$ cat src/rtl/fifo_pkg.sv
// Shared helpers for the width-upsizing FIFO family: width calculation,
// parameter legality and the default wide-word width.
package fifo_pkg;

  localparam int unsigned OUT_W_DEFAULT = 64;

  function automatic int unsigned fp_clog2(input int unsigned n);
    int unsigned w;
    w = 0;
    for (int unsigned i = 0; i < 32; i++) begin
      if ((64'd1 << i) < 64'(n)) w = i + 1;
    end
    return w;
  endfunction

  function automatic bit fifo_params_ok(input int unsigned ratio,
                                        input int unsigned depth,
                                        input int unsigned af_thresh);
    return (ratio >= 2) && (depth >= 2) && ((depth & (depth - 1)) == 0) &&
           (af_thresh >= 1) && (af_thresh <= depth);
  endfunction

endpackage

$ cat src/rtl/sfifo_ram.sv
// DEPTH x W storage array: synchronous write port, asynchronous read port.
module sfifo_ram #(
  parameter int unsigned W     = 64,
  parameter int unsigned DEPTH = 8,
  parameter int unsigned AW    = 3
) (
  input  logic          clk,
  input  logic          we,
  input  logic [AW-1:0] waddr,
  input  logic [W-1:0]  wdata,
  input  logic [AW-1:0] raddr,
  output logic [W-1:0]  rdata
);

  logic [W-1:0] r_mem [DEPTH];

  always_ff @(posedge clk) begin
    if (we) r_mem[waddr] <= wdata;
  end

  assign rdata = r_mem[raddr];

endmodule

$ cat src/rtl/fifo_pack.sv
// Width-upsizing FIFO: packs RATIO narrow words little-endian into one wide
// word, stores wide words in a circular buffer, show-ahead read side.
module fifo_pack
  import fifo_pkg::*;
#(
  parameter int unsigned IN_W      = OUT_W_DEFAULT / 4,
  parameter int unsigned RATIO     = 4,
  parameter int unsigned DEPTH     = 8,
  parameter int unsigned AF_THRESH = 6
) (
  input  logic                             clk,
  input  logic                             rst,
  input  logic                             wr_en,
  input  logic [IN_W-1:0]                  wr_data,
  output logic                             wr_full,
  input  logic                             flush,
  input  logic                             rd_en,
  output logic                             data_valid,
  output logic [IN_W*RATIO-1:0]            up_data,
  output logic [fp_clog2(DEPTH+1)-1:0]     level,
  output logic                             almost_full,
  output logic                             overflow
);

  localparam int unsigned OUT_W = IN_W * RATIO;
  localparam int unsigned PW    = fp_clog2(DEPTH);
  localparam int unsigned LW    = fp_clog2(DEPTH + 1);
  localparam int unsigned CW    = fp_clog2(RATIO);

  if (!fifo_params_ok(RATIO, DEPTH, AF_THRESH)) begin : g_bad_params
    $error("fifo_pack: illegal RATIO/DEPTH/AF_THRESH combination");
  end

  logic [OUT_W-1:0] r_pack;
  logic [CW-1:0]    r_pack_cnt;
  logic             r_flush_pend;
  logic [PW-1:0]    r_wptr;
  logic [PW-1:0]    r_rptr;
  logic [LW-1:0]    r_level;
  logic             r_almost_full;
  logic             r_overflow;

  logic [OUT_W-1:0] w_pack_merged;
  logic [OUT_W-1:0] w_rdata;
  logic [LW-1:0]    w_level_nxt;
  logic             w_store_full;
  logic             w_last_lane;
  logic             w_accept;
  logic             w_complete;
  logic             w_flush_req;
  logic             w_push;
  logic             w_pop;

  assign w_store_full = (r_level == LW'(DEPTH));
  assign w_last_lane  = (r_pack_cnt == CW'(RATIO - 1));
  // A pending flush freezes the pack so the deferred push sees exactly what was flushed.
  assign wr_full      = (w_store_full && w_last_lane) || r_flush_pend;
  assign w_accept     = wr_en && !wr_full;
  assign w_complete   = w_accept && w_last_lane;
  assign w_flush_req  = (flush && !w_complete && (w_accept || (r_pack_cnt != '0)))
                        || r_flush_pend;
  assign w_push       = w_complete || (w_flush_req && !w_store_full);
  assign w_pop        = rd_en && (r_level != '0);

  always_comb begin
    w_pack_merged = r_pack;
    if (w_accept) begin
      for (int unsigned k = 0; k < RATIO; k++) begin
        if (r_pack_cnt == CW'(k)) w_pack_merged[k*IN_W +: IN_W] = wr_data;
      end
    end
  end

  always_comb begin
    w_level_nxt = r_level;
    case ({w_push, w_pop})
      2'b10:   w_level_nxt = r_level + 1'b1;
      2'b01:   w_level_nxt = r_level - 1'b1;
      default: w_level_nxt = r_level;
    endcase
  end

  always_ff @(posedge clk or posedge rst) begin
    if (rst) begin
      r_pack        <= '0;
      r_pack_cnt    <= '0;
      r_flush_pend  <= 1'b0;
      r_wptr        <= '0;
      r_rptr        <= '0;
      r_level       <= '0;
      r_almost_full <= 1'b0;
      r_overflow    <= 1'b0;
    end else begin
      r_level       <= w_level_nxt;
      r_almost_full <= (w_level_nxt >= LW'(AF_THRESH));
      if (wr_en && wr_full) r_overflow <= 1'b1;
      if (w_push) r_wptr <= r_wptr + 1'b1;
      if (w_pop)  r_rptr <= r_rptr + 1'b1;
      if (w_push) begin
        r_pack       <= '0;
        r_pack_cnt   <= '0;
        r_flush_pend <= 1'b0;
      end else begin
        if (w_accept) begin
          r_pack     <= w_pack_merged;
          r_pack_cnt <= r_pack_cnt + 1'b1;
        end
        if (w_flush_req) r_flush_pend <= 1'b1;
      end
    end
  end

  sfifo_ram #(
    .W     (OUT_W),
    .DEPTH (DEPTH),
    .AW    (PW)
  ) u_ram (
    .clk   (clk),
    .we    (w_push),
    .waddr (r_wptr),
    .wdata (w_pack_merged),
    .raddr (r_rptr),
    .rdata (w_rdata)
  );

  assign data_valid  = (r_level != '0);
  assign up_data     = data_valid ? w_rdata : '0;
  assign level       = r_level;
  assign almost_full = r_almost_full;
  assign overflow    = r_overflow;

endmodule

$ cat config.mk
export PLATFORM = ihp-sg13g2
export DESIGN_NAME = fifo_pack
export DESIGN_NICKNAME = d
export VERILOG_FILES = /design/src/rtl/fifo_pkg.sv /design/src/rtl/sfifo_ram.sv /design/src/rtl/fifo_pack.sv
export SDC_FILE = /design/constraint.sdc
export NUM_CORES = 1
export LEC_CHECK = 0
export ABC_AREA = 1
export BUFFER_PORTS_ARGS = -buffer_cell sg13g2_buf_2
export CORE_UTILIZATION = 57
export CTS_CLUSTER_SIZE = 8
export DETAILED_ROUTE_END_ITERATION = 8
export GPL_ROUTABILITY_DRIVEN = 0
export PLACE_DENSITY = 0.77
export SYNTH_ARGS = -nofsm -noshare
export SYNTH_HDL_FRONTEND = slang
export SYNTH_SLANG_ARGS = --single-unit
$ cat constraint.sdc
create_clock -name clk -period 2.2 [get_ports clk]
set_input_delay 0.22 -clock clk [delete_from_list [all_inputs] [get_ports clk]]
set_output_delay 0.22 -clock clk [all_outputs]
set_load 0.05 [all_outputs]
# Word level (Yosys, flattened, before mapping)

Memories as Yosys holds them, arrays and structs flattened.
Cells that the tools add are included.

Output and inout port bits: 72
Memories kept: 1
Register bits after elaboration: 79
Memory bits (writable): 512
Input bits: 21

Memory list:

| name        | words | bits a word | read ports | clocked after Yosys merged registers in | write ports | line            | source |
|---|---|---|---|---|---|---|---|
| u_ram.r_mem | 8     | 64          | 1          | 0                                       | 1           | sfifo_ram.sv:15 | `logic [W-1:0] r_mem [DEPTH];` |

Magnitude comparators: 1
Multiplexer cells: 15
Add/subtract/negate cells: 5
Equality and inequality tests: 6
Reduce and logical (&&, ||, !) cells: 20

Operators by type and width:

| operator                                                                            | number |
|---|---|
| 64-bit 2-to-1 mux                                                                   | 4 |
| 16-bit 2-to-1 mux                                                                   | 4 |
| 1-bit logical AND                                                                   | 8 |
| 4-bit case mux with 2 select lines                                                  | 1 |
| 3-bit by 1-bit adder with 3-bit output, second input constant                       | 2 |
| 2-bit == test, second input constant                                                | 3 |
| 2-bit nonzero test                                                                  | 3 |
| 4-bit by 1-bit adder with 4-bit output, second input constant                       | 1 |
| 2-bit by 1-bit == test with 1-bit output, second input constant                     | 2 |
| 4-bit == test, second input constant                                                | 1 |
| 4-bit by 3-bit greater-or-equal comparator with 1-bit output, second input constant | 1 |
| 1-bit logical OR                                                                    | 4 |
| 1-bit 2-to-1 mux                                                                    | 4 |
| 2-bit 2-to-1 mux                                                                    | 2 |
| 4-bit nonzero test                                                                  | 1 |
| 4-bit by 1-bit subtractor with 4-bit output, second input constant                  | 1 |
| 1-bit logical NOT                                                                   | 3 |
| 2-bit by 1-bit adder with 2-bit output, second input constant                       | 1 |
| 2-bit logical NOT                                                                   | 1 |

# Depth between registers and ports, before layout

Gate-level depths: netlist of run 1.

Depth after elaboration: 15
Depth in mapped cells: 21
Gate-level depth less buffers: 19

# Cells and area by module

A second synthesis of run 1 with hierarchy kept.

Cell total of the unflattened synthesis: 3766
Area, all modules: 59330.9 um^2

Modules (own cells, without submodules):

| module    | sequential area each (um^2) | cells an instance | area each (um^2) | instances |
|---|---|---|---|---|
| sfifo_ram | 25082.3                     | 3305              | 52209.4          | 1 |
| fifo_pack | 3870.1                      | 461               | 7121.5           | 1 |

# Worst setup path before layout of run 1

OpenSTA, ideal clock, no wires.

Kind: flip-flop to flip-flop
From: register r_level[1] (netlist: level[1])
To: register r_almost_full (netlist: almost_full)
Slack: 0.464 ns
Setup time: 0.120 ns
Required time: 2.080 ns
Arrival time: 1.616 ns
Buffers on the path: 3
Cell stages (with the launch flop): 21
Period minus slack after synthesis: 1.736 ns
Path through: dfrbpq_1 > buf_8 > nor2_2 > nand2_2 > nand4_1 > buf_8 > nand2_2 > inv_2 > nand2_2 > nand2_2 > nand2_2 > nand3_1 > buf_8 > xnor2_1 > nand3_1 > nand2_2 > nand2_2 > nand2_1 > nand2_1 > nand2_2 > nand2_1

Longest elaborated chain between the ends: 15
Elaborated cells on any way between the ends: 22
Those cells by class: 2 x add/sub; 1 x order compare; 3 x eq/ne; 1 x mux; 15 x reduce/logical

RTL lines:

| item                                                                             | line            | source |
|---|---|---|
| start, declared                                                                  | fifo_pack.sv:39 | `logic [LW-1:0] r_level;` |
| start signal, assigned                                                           | fifo_pack.sv:94 | `r_level <= w_level_nxt;` |
| 4-bit == test                                                                    | fifo_pack.sv:54 | `assign w_store_full = (r_level == LW'(DEPTH));` |
| 1-bit logical AND                                                                | fifo_pack.sv:57 | `assign wr_full = (w_store_full && w_last_lane) \|\| r_flush_pend;` |
| 1-bit logical OR                                                                 | fifo_pack.sv:57 |  |
| 1-bit logical NOT                                                                | fifo_pack.sv:58 | `assign w_accept = wr_en && !wr_full;` |
| 1-bit logical AND                                                                | fifo_pack.sv:58 |  |
| 1-bit logical AND                                                                | fifo_pack.sv:59 | `assign w_complete = w_accept && w_last_lane;` |
| 1-bit logical NOT                                                                | fifo_pack.sv:60 | `assign w_flush_req = (flush && !w_complete && (w_accept \|\| (r_pack_cnt != '0)))` |
| 1-bit logical AND (2 in a row)                                                   | fifo_pack.sv:60 |  |
| 1-bit logical OR                                                                 | fifo_pack.sv:61 | `\|\| r_flush_pend;` |
| 1-bit logical AND                                                                | fifo_pack.sv:62 | `assign w_push = w_complete \|\| (w_flush_req && !w_store_full);` |
| 1-bit logical OR                                                                 | fifo_pack.sv:62 |  |
| 2-bit by 1-bit == test with 1-bit output / 2-bit == test (equally long branches) | fifo_pack.sv:76 | `case ({w_push, w_pop})` |
| 4-bit case mux with 2 select lines *                                             | fifo_pack.sv:76 |  |
| 4-bit by 3-bit greater-or-equal comparator with 1-bit output *                   | fifo_pack.sv:95 | `r_almost_full <= (w_level_nxt >= LW'(AF_THRESH));` |
| end signal, assigned                                                             | fifo_pack.sv:95 |  |
| end, declared                                                                    | fifo_pack.sv:40 | `logic r_almost_full;` |

Every way passes the cells marked *; elsewhere a longest branch is shown, timed or not.
A chain may end at the register's enable or synchronous reset.

# Final worst setup path of run 1

From: register r_rptr[1]
To: output up_data[0]

Longest elaborated chain between the ends: 2

RTL lines:

| item                   | line             | source |
|---|---|---|
| start, declared        | fifo_pack.sv:38  | `logic [PW-1:0] r_rptr;` |
| start signal, assigned | fifo_pack.sv:98  | `if (w_pop) r_rptr <= r_rptr + 1'b1;` |
| memory 8 x 64 bit      | n/a              |  |
| 64-bit 2-to-1 mux      | fifo_pack.sv:127 | `assign up_data = data_valid ? w_rdata : '0;` |
| end, declared          | fifo_pack.sv:19  | `output logic [IN_W*RATIO-1:0] up_data,` |

Every way passes these cells.

==> key figures, run 1 <==
Placement
  – IO buf count: 92
  – Post-detail-place hpwl: 75210 microns

Setup path
  – WP buf/inv: 4
  – CP Launch Type: flip-flop
  – R2R cell count: 14
  – Worst path slowest cell: dfrbpq_1
  – Most frequent CP cell: buf_2
  – CP Data Required Time: 1980 ps
  – CP cell instances: nor2b_1, buf_2, buf_2, buf_1, a22oi_1, nand3_1, and3_1, buf_2
  – Critical Path AT: 1850 ps
  – Cell count along the critical path: 8
  – Crit. End Element: primary output
  – Max stage delay on crit path: 310 ps
  – Max FO, Critical Path: 7
  – Top delay family on crit path: buffers and inverters
  – Worst Setup Path Type: flip-flop to primary output

Detailed routing
  – DR WL Metal3: 44540 microns
  – Antenna-violating nets left: 0
  – Metal2 Wirelength: 52500 microns
  – Wire length per cell: 28.38 microns
  – First-pass iteration count of the detailed router: 7
  – DR vias: 21800
  – Vias/cell: 6.079
  – Initial drt markers: 1336
  – Total wire length: 101800 microns
  – Metal4 wire len: 4550 microns
  – Remaining routing DRC violations: 0

Global routing
  – Total track usage: 11.81%
  – Grt total ovfl: 0
  – Antenna violations before repair: 0
  – First-pass GRT wire length: 154900 microns
  – Largest net degree at the start of global routing: 17
  – Vias in the first global route: 21800

Outcome
  – Violated checks: fanout limit
  – Outcome: finished, violations left

Power
  – Leak pwr: 2.176 uW
  – Cell Pwr Density: 729.6 mW/mm^2
  – Worst ir drop on vdd: 17.45 mV
  – Pwr Total: 43170 uW

Logic synthesis
  – Yosys warns: 1
  – Cell Area, Synth: 0.05060 sq mm
  – FF+latch count, synth: 591
  – Avg Synthesized Cell Area: 18.16 sq um
  – Post-synthesis cell type count: 29
  – Mapped Cells: 2787
  – Sequential-to-total area share from yosys stat: 57.22%

STA
  – Final setup violation count: 0
  – Final period utilization: 94.11%
  – Min Tclk post-route: 2070 ps
  – Final hold slack: 140.2 ps
  – Max-fanout violation count: 1
  – Clock Skew: 14.70 ps
  – Achievable Freq: 483.0 MHz
  – Worst-Margin Slew: 601.5 ps
  – Slew Limit Fails: 0
  – Final setup TNS: 0 ps
  – Final Hold Viols: 0
  – Slew HR: 76.01%

Clocking
  – CTS Sinks: 591
  – Root Driver: buf_16
  – CTS buffer count: 91
  – Max clock buf depth: 3
  – CTS tree: built
  – Depth of the CTS H-tree: 4
  – Worst-skew pair later-pin latency: 340 ps
  – Clock transition at path regs: 30 ps
  – CTS Hold Bufs: 0

Die
  – # rows: 78
  – Core ar.: 0.08774 sq mm
  – Die Y: 333.0 microns
  – Initial Util: 57.67%
  – Tap cell instance count: 0
  – DIE AREA: 0.1109 sq mm
  – # IOs: 93
  – Chip width: 333.0 microns

Run
  – Maxcap violations: 0

Worst hold path
  – Hold Path Class: primary input to flip-flop
  – Hold depth: 2

Finish
  – Share of cells above drive strength 1: 8.003%
  – Post-layout util: 67.43%
  – Antenna diodes: 0
  – Fin nets: 3602
  – Layout Area Growth over Synthesis: 16.93%
-- synthesized netlist by cell type (all sizes together) --
cell type    n  area, sq um
a21o         1        12.70
a21oi      379         3444
a22oi       77        835.3
and2         1        9.072
and3        65        825.6
buf        283         3518
dfrbpq     591        28950
inv        194         1060
mux2       204         3701
nand2      259         1931
nand2b       1        9.072
nand3      137         1243
nand4        3        32.66
nor2       235         1713
nor2b       36        326.6
nor3         7        92.53
o21ai      304         2758
tiehi        1        7.258
xnor2        7        101.6
xor2         2        29.03
-- layout make-up --
cell class	count	area [sq um]
tie cells	512	3716
clock buffers	97	4400
fillers	3979	28580
inverters	194	1061
flip-flops and latches	591	28950
repair buffers	473	3959
clock inverters	1	5.443
multi-input cells	1718	17070
-- state kept, by name, summed over array words and instances (netlist names) --
signal        count
r_pack           64
almost_full       1
overflow          1
r_pack_cnt        2
r_rptr            3
level             4
u_ram.r_mem     512
r_wptr            3
r_flush_pend      1
-- where the power goes --
part / internal, uW / switching (uW)
sequential: 19400 / 1150
clock: 6400 / 3240
combinational: 4440 / 8550
-- through the flow --
stage	instance area (sq um)	std cells	setup slack [ps]
6_report	59170	3586	129.5
5_1_grt	59170	3586	-3.916
4_1_cts	59080	3580	5.328
3_5_place_dp	54670	3482	148.8
3_3_place_gp	54670	3482	251.8
2_1_floorplan	54310	3298	400.9
-- layout by cell type (no fill, tap or decap), types with 5 or more instances in the layout --
cell / n
nor3_2: 5
nand2_1: 245
buf_2: 142
xnor2_1: 7
and3_1: 65
buf_8: 12
nand2_2: 14
o21ai_1: 304
inv_1: 192
buf_1: 309
nor2b_1: 36
tiehi: 512
nor2_1: 233
mux2_1: 204
a21oi_1: 378
a22oi_1: 77
dfrbpq_1: 590
buf_4: 10
nand3_1: 137
buf_16: 97
-- cell families (layout without fill, tap and decap cells) --
family,count (synthesis),in the layout,share of synthesized area [%]
AOI/OAI and AO/OA,761,761,13.93
xor gates and xnor gates,9,9,0.2582
buffers and inverters,477,765,9.047
DFF,591,591,57.22
muxes,204,204,7.315
other,1,512,0.01434
and+or+nand+nor,744,744,12.22
-- layer usage --
| metal | part of all wire (%) | vias to the layer above | GRT usage [%] |
|---|---|---|---|
| Metal4 | 4.5 | 16 | 0.4200 |
| Metal1 | - | 10910 | - |
| Metal3 | 44 | 684 | 18.66 |
| Metal2 | 52 | 10200 | 29.15 |
| Metal5 | 0.19 | - | 0.04309 |
-- worst paths after layout --
| path | start | endpoint | slack (ps) |
|---|---|---|---|
| worst min-delay path | wr_en | overflow$_DFFE_PP0P_ | 140 |
| min in group asynchronous | rst | almost_full$_DFF_PP0_ | 290 |
| max in group asynchronous | rst | r_pack[50]$_DFFE_PP0P_ | 1340 |
| worst max-delay path | r_rptr[1]$_DFFE_PP0P_ | up_data[0] | 130 |
| worst max register to register | level[0]$_DFF_PP0_ | u_ram.r_mem[1][12]$_DFFE_PP_ | 160 |
| worst min register to register | r_pack[63]$_DFFE_PP0P_ | r_pack[63]$_DFFE_PP0P_ | 280 |
-- what timing repair did --
| action | 4_1_cts | 5_1_grt |
|---|---|---|
| setup endpoints to repair | 16 | 43 |
| resized for setup | 3 | 16 |
| setup buffers | 0 | 6 |
| pin swaps | 0 | 1 |
Power figures use the tool's default switching activity.
==> inputs of run 2 (changes only) <==
- PLACE_DENSITY: 0.77 -> 0.83
==> key figures, run 2 (synthesized netlist as in run 1, its figures left out) <==
Setup path
  – Beginning of the worst register-to-register path: level[0]$_DFF_PP0_
  – R2R Path End: u_ram.r_mem[0][26]$_DFFE_PP_
  – Worst reg2reg setup slack: 200 ps (+40 ps)
  – Worst Setup Path Type: flip-flop to primary output
  – CP Data Required Time: 1980 ps (about the same)
  – Max stage delay on crit path: 250 ps (-60 ps)
  – CP Launch Type: flip-flop
  – WP buf/inv: 5 (+1)
  – Critical Path AT: 1810 ps (-40 ps)
  – Worst path slowest cell: dfrbpq_2
  – Max FO, Critical Path: 8 (+1)
  – Crit. End Element: primary output
  – CP cell instances: nand2_1, inv_2, buf_2, buf_1, buf_1, a21oi_1, nand3_1, and3_1, buf_2
  – R2R cell count: 13 (-1)
  – Top delay family on crit path: buffers and inverters

Finish
  – Fin nets: 3599 (-0.083%)
  – Top reg by flops: u_ram.r_mem
  – Share of cells above drive strength 1: 8.289% (+0.29 points)
  – Layout Area Growth over Synthesis: 16.79%
  – Antenna diodes: 0 (unchanged)
  – Most frequent cells in the layout: 590 x dfrbpq_1, 512 x tiehi, 378 x a21oi_1
  – Most common cell after layout, fill and taps aside: dfrbpq_1
  – Fin cells: 3583 (-0.084%)
  – Max reg flops: 512 (unchanged)

STA
  – Final hold slack: 125.4 ps (-14.87 ps)
  – Worst-Margin Slew: 608.4 ps (+6.906 ps)
  – Slew HR: 75.74% (-0.28 points)
  – Final Hold Viols: 0 (unchanged)
  – Min Tclk post-route: 2034 ps (-36.66 ps)
  – Final setup violation count: 0 (unchanged)
  – Final period utilization: 92.45% (-1.7 points)
  – Max-fanout violation count: 1 (unchanged)
  – Fin worst setup slack: 166.2 ps (+36.66 ps)
  – Slew Limit Fails: 0 (unchanged)
  – Achievable Freq: 491.7 MHz (+1.8%)
  – RSZ-0062 raised after global routing: yes
  – Clock Skew: 15.53 ps (+0.8288 ps)

Clocking
  – CTS buffer count: 91 (unchanged)
  – CTS Sinks: 591 (unchanged)
  – Clock transition at path regs: 20 ps (about the same)
  – Max clock buf depth: 3 (unchanged)
  – Root Driver: buf_16
  – CTS Hold Bufs: 0 (unchanged)
  – Depth of the CTS H-tree: 4 (unchanged)
  – CTS tree: built
  – Worst-skew pair later-pin latency: 330 ps (about the same)

Placement
  – IO buf count: 92 (unchanged)
  – Post-detail-place hpwl: 71940 microns (-4.4%)
  – Setup WS pre-CTS: 195.5 ps (+46.76 ps)
  – Placed Instances: 3484 (+0.057%)

Global routing
  – Antenna violations before repair: 0 (unchanged)
  – Total track usage: 11.40% (-0.41 points)
  – Vias in the first global route: 21420 (-1.7%)
  – First-pass GRT wire length: 150800 microns (-2.6%)
  – Largest net degree at the start of global routing: 17 (unchanged)
  – Grt total ovfl: 0 (unchanged)

Run
  – Maxcap violations: 0 (unchanged)

Detailed routing
  – DR vias: 21460 (-1.6%)
  – Antenna-violating nets left: 0 (unchanged)
  – Initial drt markers: 1283 (-4.0%)
  – Total wire length: 98680 microns (-3.0%)
  – Wire length per cell: 27.54 microns (-3.0%)
  – Remaining routing DRC violations: 0 (unchanged)
  – First-pass iteration count of the detailed router: 5 (-2)
  – Vias/cell: 5.989 (-1.5%)

Die
  – Initial Util: 57.67% (unchanged)
  – Die Y: 333.0 microns (unchanged)
  – Chip width: 333.0 microns (unchanged)
  – Tap cell instance count: 0 (unchanged)
  – # IOs: 93 (unchanged)
  – Core ar.: 0.08774 sq mm (unchanged)
  – DIE AREA: 0.1109 sq mm (unchanged)
  – # rows: 78 (unchanged)

Worst hold path
  – Hold Path Class: primary input to flip-flop
  – Hold depth: 2 (unchanged)
  – Hold Path Origin: wr_en
  – Hold Path End: overflow$_DFFE_PP0P_

Power
  – Pwr Total: 43000 uW (-0.40%)
  – Cell Pwr Density: 727.5 mW/mm^2 (-0.28%)
  – Worst ir drop on vdd: 20.62 mV (+18%)
  – Leak pwr: 2.187 uW (+0.49%)

Outcome
  – Outcome: finished, violations left
  – Violated checks: fanout limit
run 2: cell count changes in the layout (fill, tap and decap cells not counted):
cell / change
nor3_2: -1
buf_2: +17
buf_1: -14
buf_8: -3
buf_4: -3
nor3_1: +1
run 2: where the power goes:
group / internal, uW / switching [uW]
Combinational: 4410 / 8480
Sequential: 19400 / 1110
Clock: 6400 / 3200
run 2: routing by layer:
layer   global-route usage (%)  vias to the layer above  wire length [microns]
Metal1                       -                    10910                      -
Metal2                   28.64                     9868                  51890
Metal3                   17.81                      673                  42710
Metal4                  0.2214                        7                   4032
Metal5                       0                        -                     46
run 2: layout make-up:
cell class | count | area [sq um]
flip-flops and latches | 591 | 28950
clock inverters | 1 | 5.443
tie cells | 512 | 3716
clock buffers | 97 | 4400
inverters | 194 | 1061
fillers | 3930 | 28640
multi-input cells | 1718 | 17070
repair buffers | 470 | 3897
run 2: worst max path at each step:
stage                          start                            to  depth (start not counted)
2_1_floorplan                    rst         almost_full$_DFF_PP0_                          1
3_3_place_gp      level[0]$_DFF_PP0_  u_ram.r_mem[0][31]$_DFFE_PP_                         13
3_5_place_dp      level[0]$_DFF_PP0_  u_ram.r_mem[5][49]$_DFFE_PP_                         10
4_1_cts        r_rptr[0]$_DFFE_PP0P_                    up_data[2]                         10
5_1_grt        r_rptr[0]$_DFFE_PP0P_                   up_data[37]                         10
6_report       r_rptr[1]$_DFFE_PP0P_                   up_data[13]                          9
run 2: repair_timing:
action | in CTS | in global routing
gates resized for setup | 6 | 25
setup buffers | 0 | 1
setup endpoints to repair | 12 | 50
pin swaps | 0 | 1
run 2: metrics by stage:
step	instance area [sq um]	setup TNS, ps	util (%)
after floorplan	54310	0	-
after global placement	54600	0	62.23
after detailed placement	54600	0	62.23
after CTS	59020	0	67.26
after global routing	59100	-5.105	67.36
final	59100	0	67.36
==> inputs of run 3 (changes only) <==
- CORE_UTILIZATION: 57 -> 55
- PLACE_DENSITY: 0.83 -> 0.84
- clock period: 2.2 -> 1.7 ns (I/O delays scaled with it)
==> key figures, run 3 (synthesized netlist as in run 1, its figures left out) <==
Die
  – Chip width: 338.3 microns (+1.6%)
  – Tap cell instance count: 0 (unchanged)
  – # IOs: 93 (unchanged)
  – DIE AREA: 0.1145 sq mm (+3.3%)
  – Core ar.: 0.09045 sq mm (+3.1%)
  – Initial Util: 55.95% (-1.7 points)
  – # rows: 79 (+1.3%)
  – Die Y: 338.3 microns (+1.6%)

Detailed routing
  – DR WL Metal3: 53700 microns (+26%)
  – Metal2 Wirelength: 70660 microns (+36%)
  – Initial drt markers: 3018 (+140%)
  – Remaining routing DRC violations: 0 (unchanged)
  – Wire length per cell: 38.96 microns (+41%)
  – Antenna-violating nets left: 0 (unchanged)
  – Vias/cell: 7.113 (+19%)
  – Metal4 wire len: 21410 microns (+430%)
  – DR vias: 26670 (+24%)
  – Total wire length: 146100 microns (+48%)
  – First-pass iteration count of the detailed router: 5 (unchanged)

Power
  – Leak pwr: 2.204 uW (+0.79%)
  – Clk pwr share: 19.3% (-3.0 points)
  – Share of power burned in registers: 40.6% (-7.1 points)
  – P_int: 45560 uW (+51%)
  – NetSw: 20870 uW (+63%)
  – Worst ir drop on vdd: 19.25 mV (-6.6%)
  – Switching power share of the total: 31.41% (+1.7 points)
  – Cell Pwr Density: 974.4 mW/mm^2 (+34%)
  – Pwr Total: 66430 uW (+54%)
  – Combinational Power Share: 40.1% (+10 points)

STA
  – Min Tclk post-route: 1967 ps
  – Final period utilization: 115.7%
  – Worst-Margin Slew: 311.3 ps (-297.1 ps)
  – Slew HR: 87.58% (+12 points)
  – Final setup violation count: 541 (+541)
  – Slew Limit Fails: 0 (unchanged)
  – RSZ-0062 raised after global routing: yes
  – Clock Skew: 17.81 ps (+2.283 ps)
  – Max-fanout violation count: 1 (unchanged)
  – Final Hold Viols: 0 (unchanged)
  – Fin worst setup slack: -267.4 ps (-433.6 ps)
  – Final setup TNS: -57160 ps (-57160 ps)
  – Achievable Freq: 508.3 MHz

Clocking
  – Depth of the CTS H-tree: 4 (unchanged)
  – Root Driver: buf_16
  – CTS tree: built
  – Max clock buf depth: 3 (unchanged)
  – Clock transition at path regs: 30 ps (about the same)
  – CTS Sinks: 591 (unchanged)
  – Worst-skew pair later-pin latency: 340 ps (about the same)
  – CTS buffer count: 91 (unchanged)

Setup path
  – CP Data Required Time: 1860 ps (-120 ps)
  – Critical Path AT: 2130 ps (+320 ps)
  – CP Launch Type: flip-flop
  – Crit. End Element: flip-flop
  – Worst Setup Path Type: flip-flop to flip-flop
  – Max FO, Critical Path: 8 (unchanged)
  – Beginning of the worst register-to-register path: r_pack_cnt[1]$_DFFE_PP0P_
  – Critical Path Start: r_pack_cnt[1]$_DFFE_PP0P_

Outcome
  – Outcome: finished, violations left
  – Violated checks: fanout limit, setup timing

Global routing
  – Grt total ovfl: 0 (unchanged)
  – Total track usage: 11.76% (+0.36 points)
  – Largest net degree at the start of global routing: 17 (unchanged)
  – First-pass GRT wire length: 158800 microns (+5.2%)
  – Vias in the first global route: 22000 (+2.7%)
  – Antenna violations before repair: 0 (unchanged)

Run
  – Maxcap violations: 0 (unchanged)

Placement
  – Post-detail-place hpwl: 73860 microns (+2.7%)
  – IO buf count: 92 (unchanged)
  – Area after DPL: 0.05572 sq mm (+2.0%)

Finish
  – Antenna diodes: 0 (unchanged)
  – Fin nets: 3766 (+4.6%)
  – Multi-input logic area: 0.01792 sq mm (+5.0%)
  – Max reg flops: 512 (unchanged)
  – Layout Area Growth over Synthesis: 34.72%
  – Most frequent cells in the layout: 583 x dfrbpq_1, 512 x tiehi, 312 x a21oi_1
  – Fillers: 2883 (-27%)
  – Most common cell after layout, fill and taps aside: dfrbpq_1
  – Top reg by flops: u_ram.r_mem
  – Final instance area: 0.06817 sq mm (+15%)
  – Reg area: 0.02897 sq mm (about the same)
  – Share of cells above drive strength 1: 22.35% (+14 points)

Worst hold path
  – Hold Path Class: primary input to flip-flop
  – Hold Path Origin: wr_en
run 3: cell types whose count changed in the layout (fill, tap and decap cells not counted), moves of 17 or more:
cell     delta
a21oi_2    +66
buf_4      +39
a21oi_1    -66
inv_1      -17
buf_1     -125
buf_8     +198
and3_1     -26
nand2_1    -64
buf_16     +92
buf_2      -37
nor2_1     -65
nor2_2     +65
and3_2     +26
nand2_2    +64
run 3: final timing paths:
kind	to	slack, ps	cells after the start
setup / recovery	u_ram.r_mem[0][43]$_DFFE_PP_	-270	13
hold / removal	overflow$_DFFE_PP0P_	110	2
setup reg to reg	u_ram.r_mem[0][43]$_DFFE_PP_	-270	13
hold reg to reg	r_pack[56]$_DFFE_PP0P_	280	1
max in group asynchronous	r_pack[19]$_DFFE_PP0P_	990	4
min in group asynchronous	r_pack[11]$_DFFE_PP0P_	120	2
run 3: timing repair:
item | CTS | global route
pin swaps | 9 | 76
endpoints found under the setup margin | 190 | 593
hold buffers | 0 | 0
setup buffers | 19 | 97
resized for setup | 148 | 865
hold endpoints to repair | 0 | 0
run 3: power groups by stage:
| stage | combinational (uW) | clock, uW | sequential [uW] |
|---|---|---|---|
| after floorplan | 12300 | 0 | 26200 |
| after global placement | 16700 | 0 | 26500 |
| after detailed placement | 17200 | 0 | 26600 |
| after CTS | 18300 | 12400 | 26500 |
| after global routing | 27900 | 13200 | 27200 |
| final | 26600 | 12800 | 27000 |
run 3: cell type report:
| type | count | area share (%) |
|---|---|---|
| Clock buffer | 97 | 6.454 |
| Timing Repair Buffer | 637 | 17.70 |
| Clock inverter | 1 | 0.007984 |
| Inverter | 194 | 1.618 |
| Multi-Input combinational cell | 1718 | 26.28 |
| Tie cell | 512 | 5.451 |
| Sequential cell | 591 | 42.49 |
run 3: critical path, stage by stage (launching register included):
cell and delay, ps:
dfrbpq_2 210, nand2_1 100, inv_2 50, nand3_1 110, nand3_1 110, buf_1 140
inv_1 70, nand3_1 60, buf_8 100, buf_1 180, nand2_1 140, o21ai_1 140
inv_2 140, a21oi_1 210
run 3: routing by layer:
metal / global-route usage [%] / part of all wire, %
Metal5: 0 / 0.22
Metal4: 0.4955 / 15
Metal3: 18.00 / 37
Metal2: 29.66 / 48
run 3: stage by stage:
step	hold WS, ps	utilization [%]	setup slack, ps	instances
5_1_grt	38.25	75.38	-371.0	3750
4_1_cts	26.34	67.31	-55.87	3661
3_5_place_dp	267.2	61.60	-133.0	3544
6_report	105.9	75.38	-267.4	3750
2_1_floorplan	256.9	-	22.84	3298
3_3_place_gp	265.6	61.60	25.42	3543
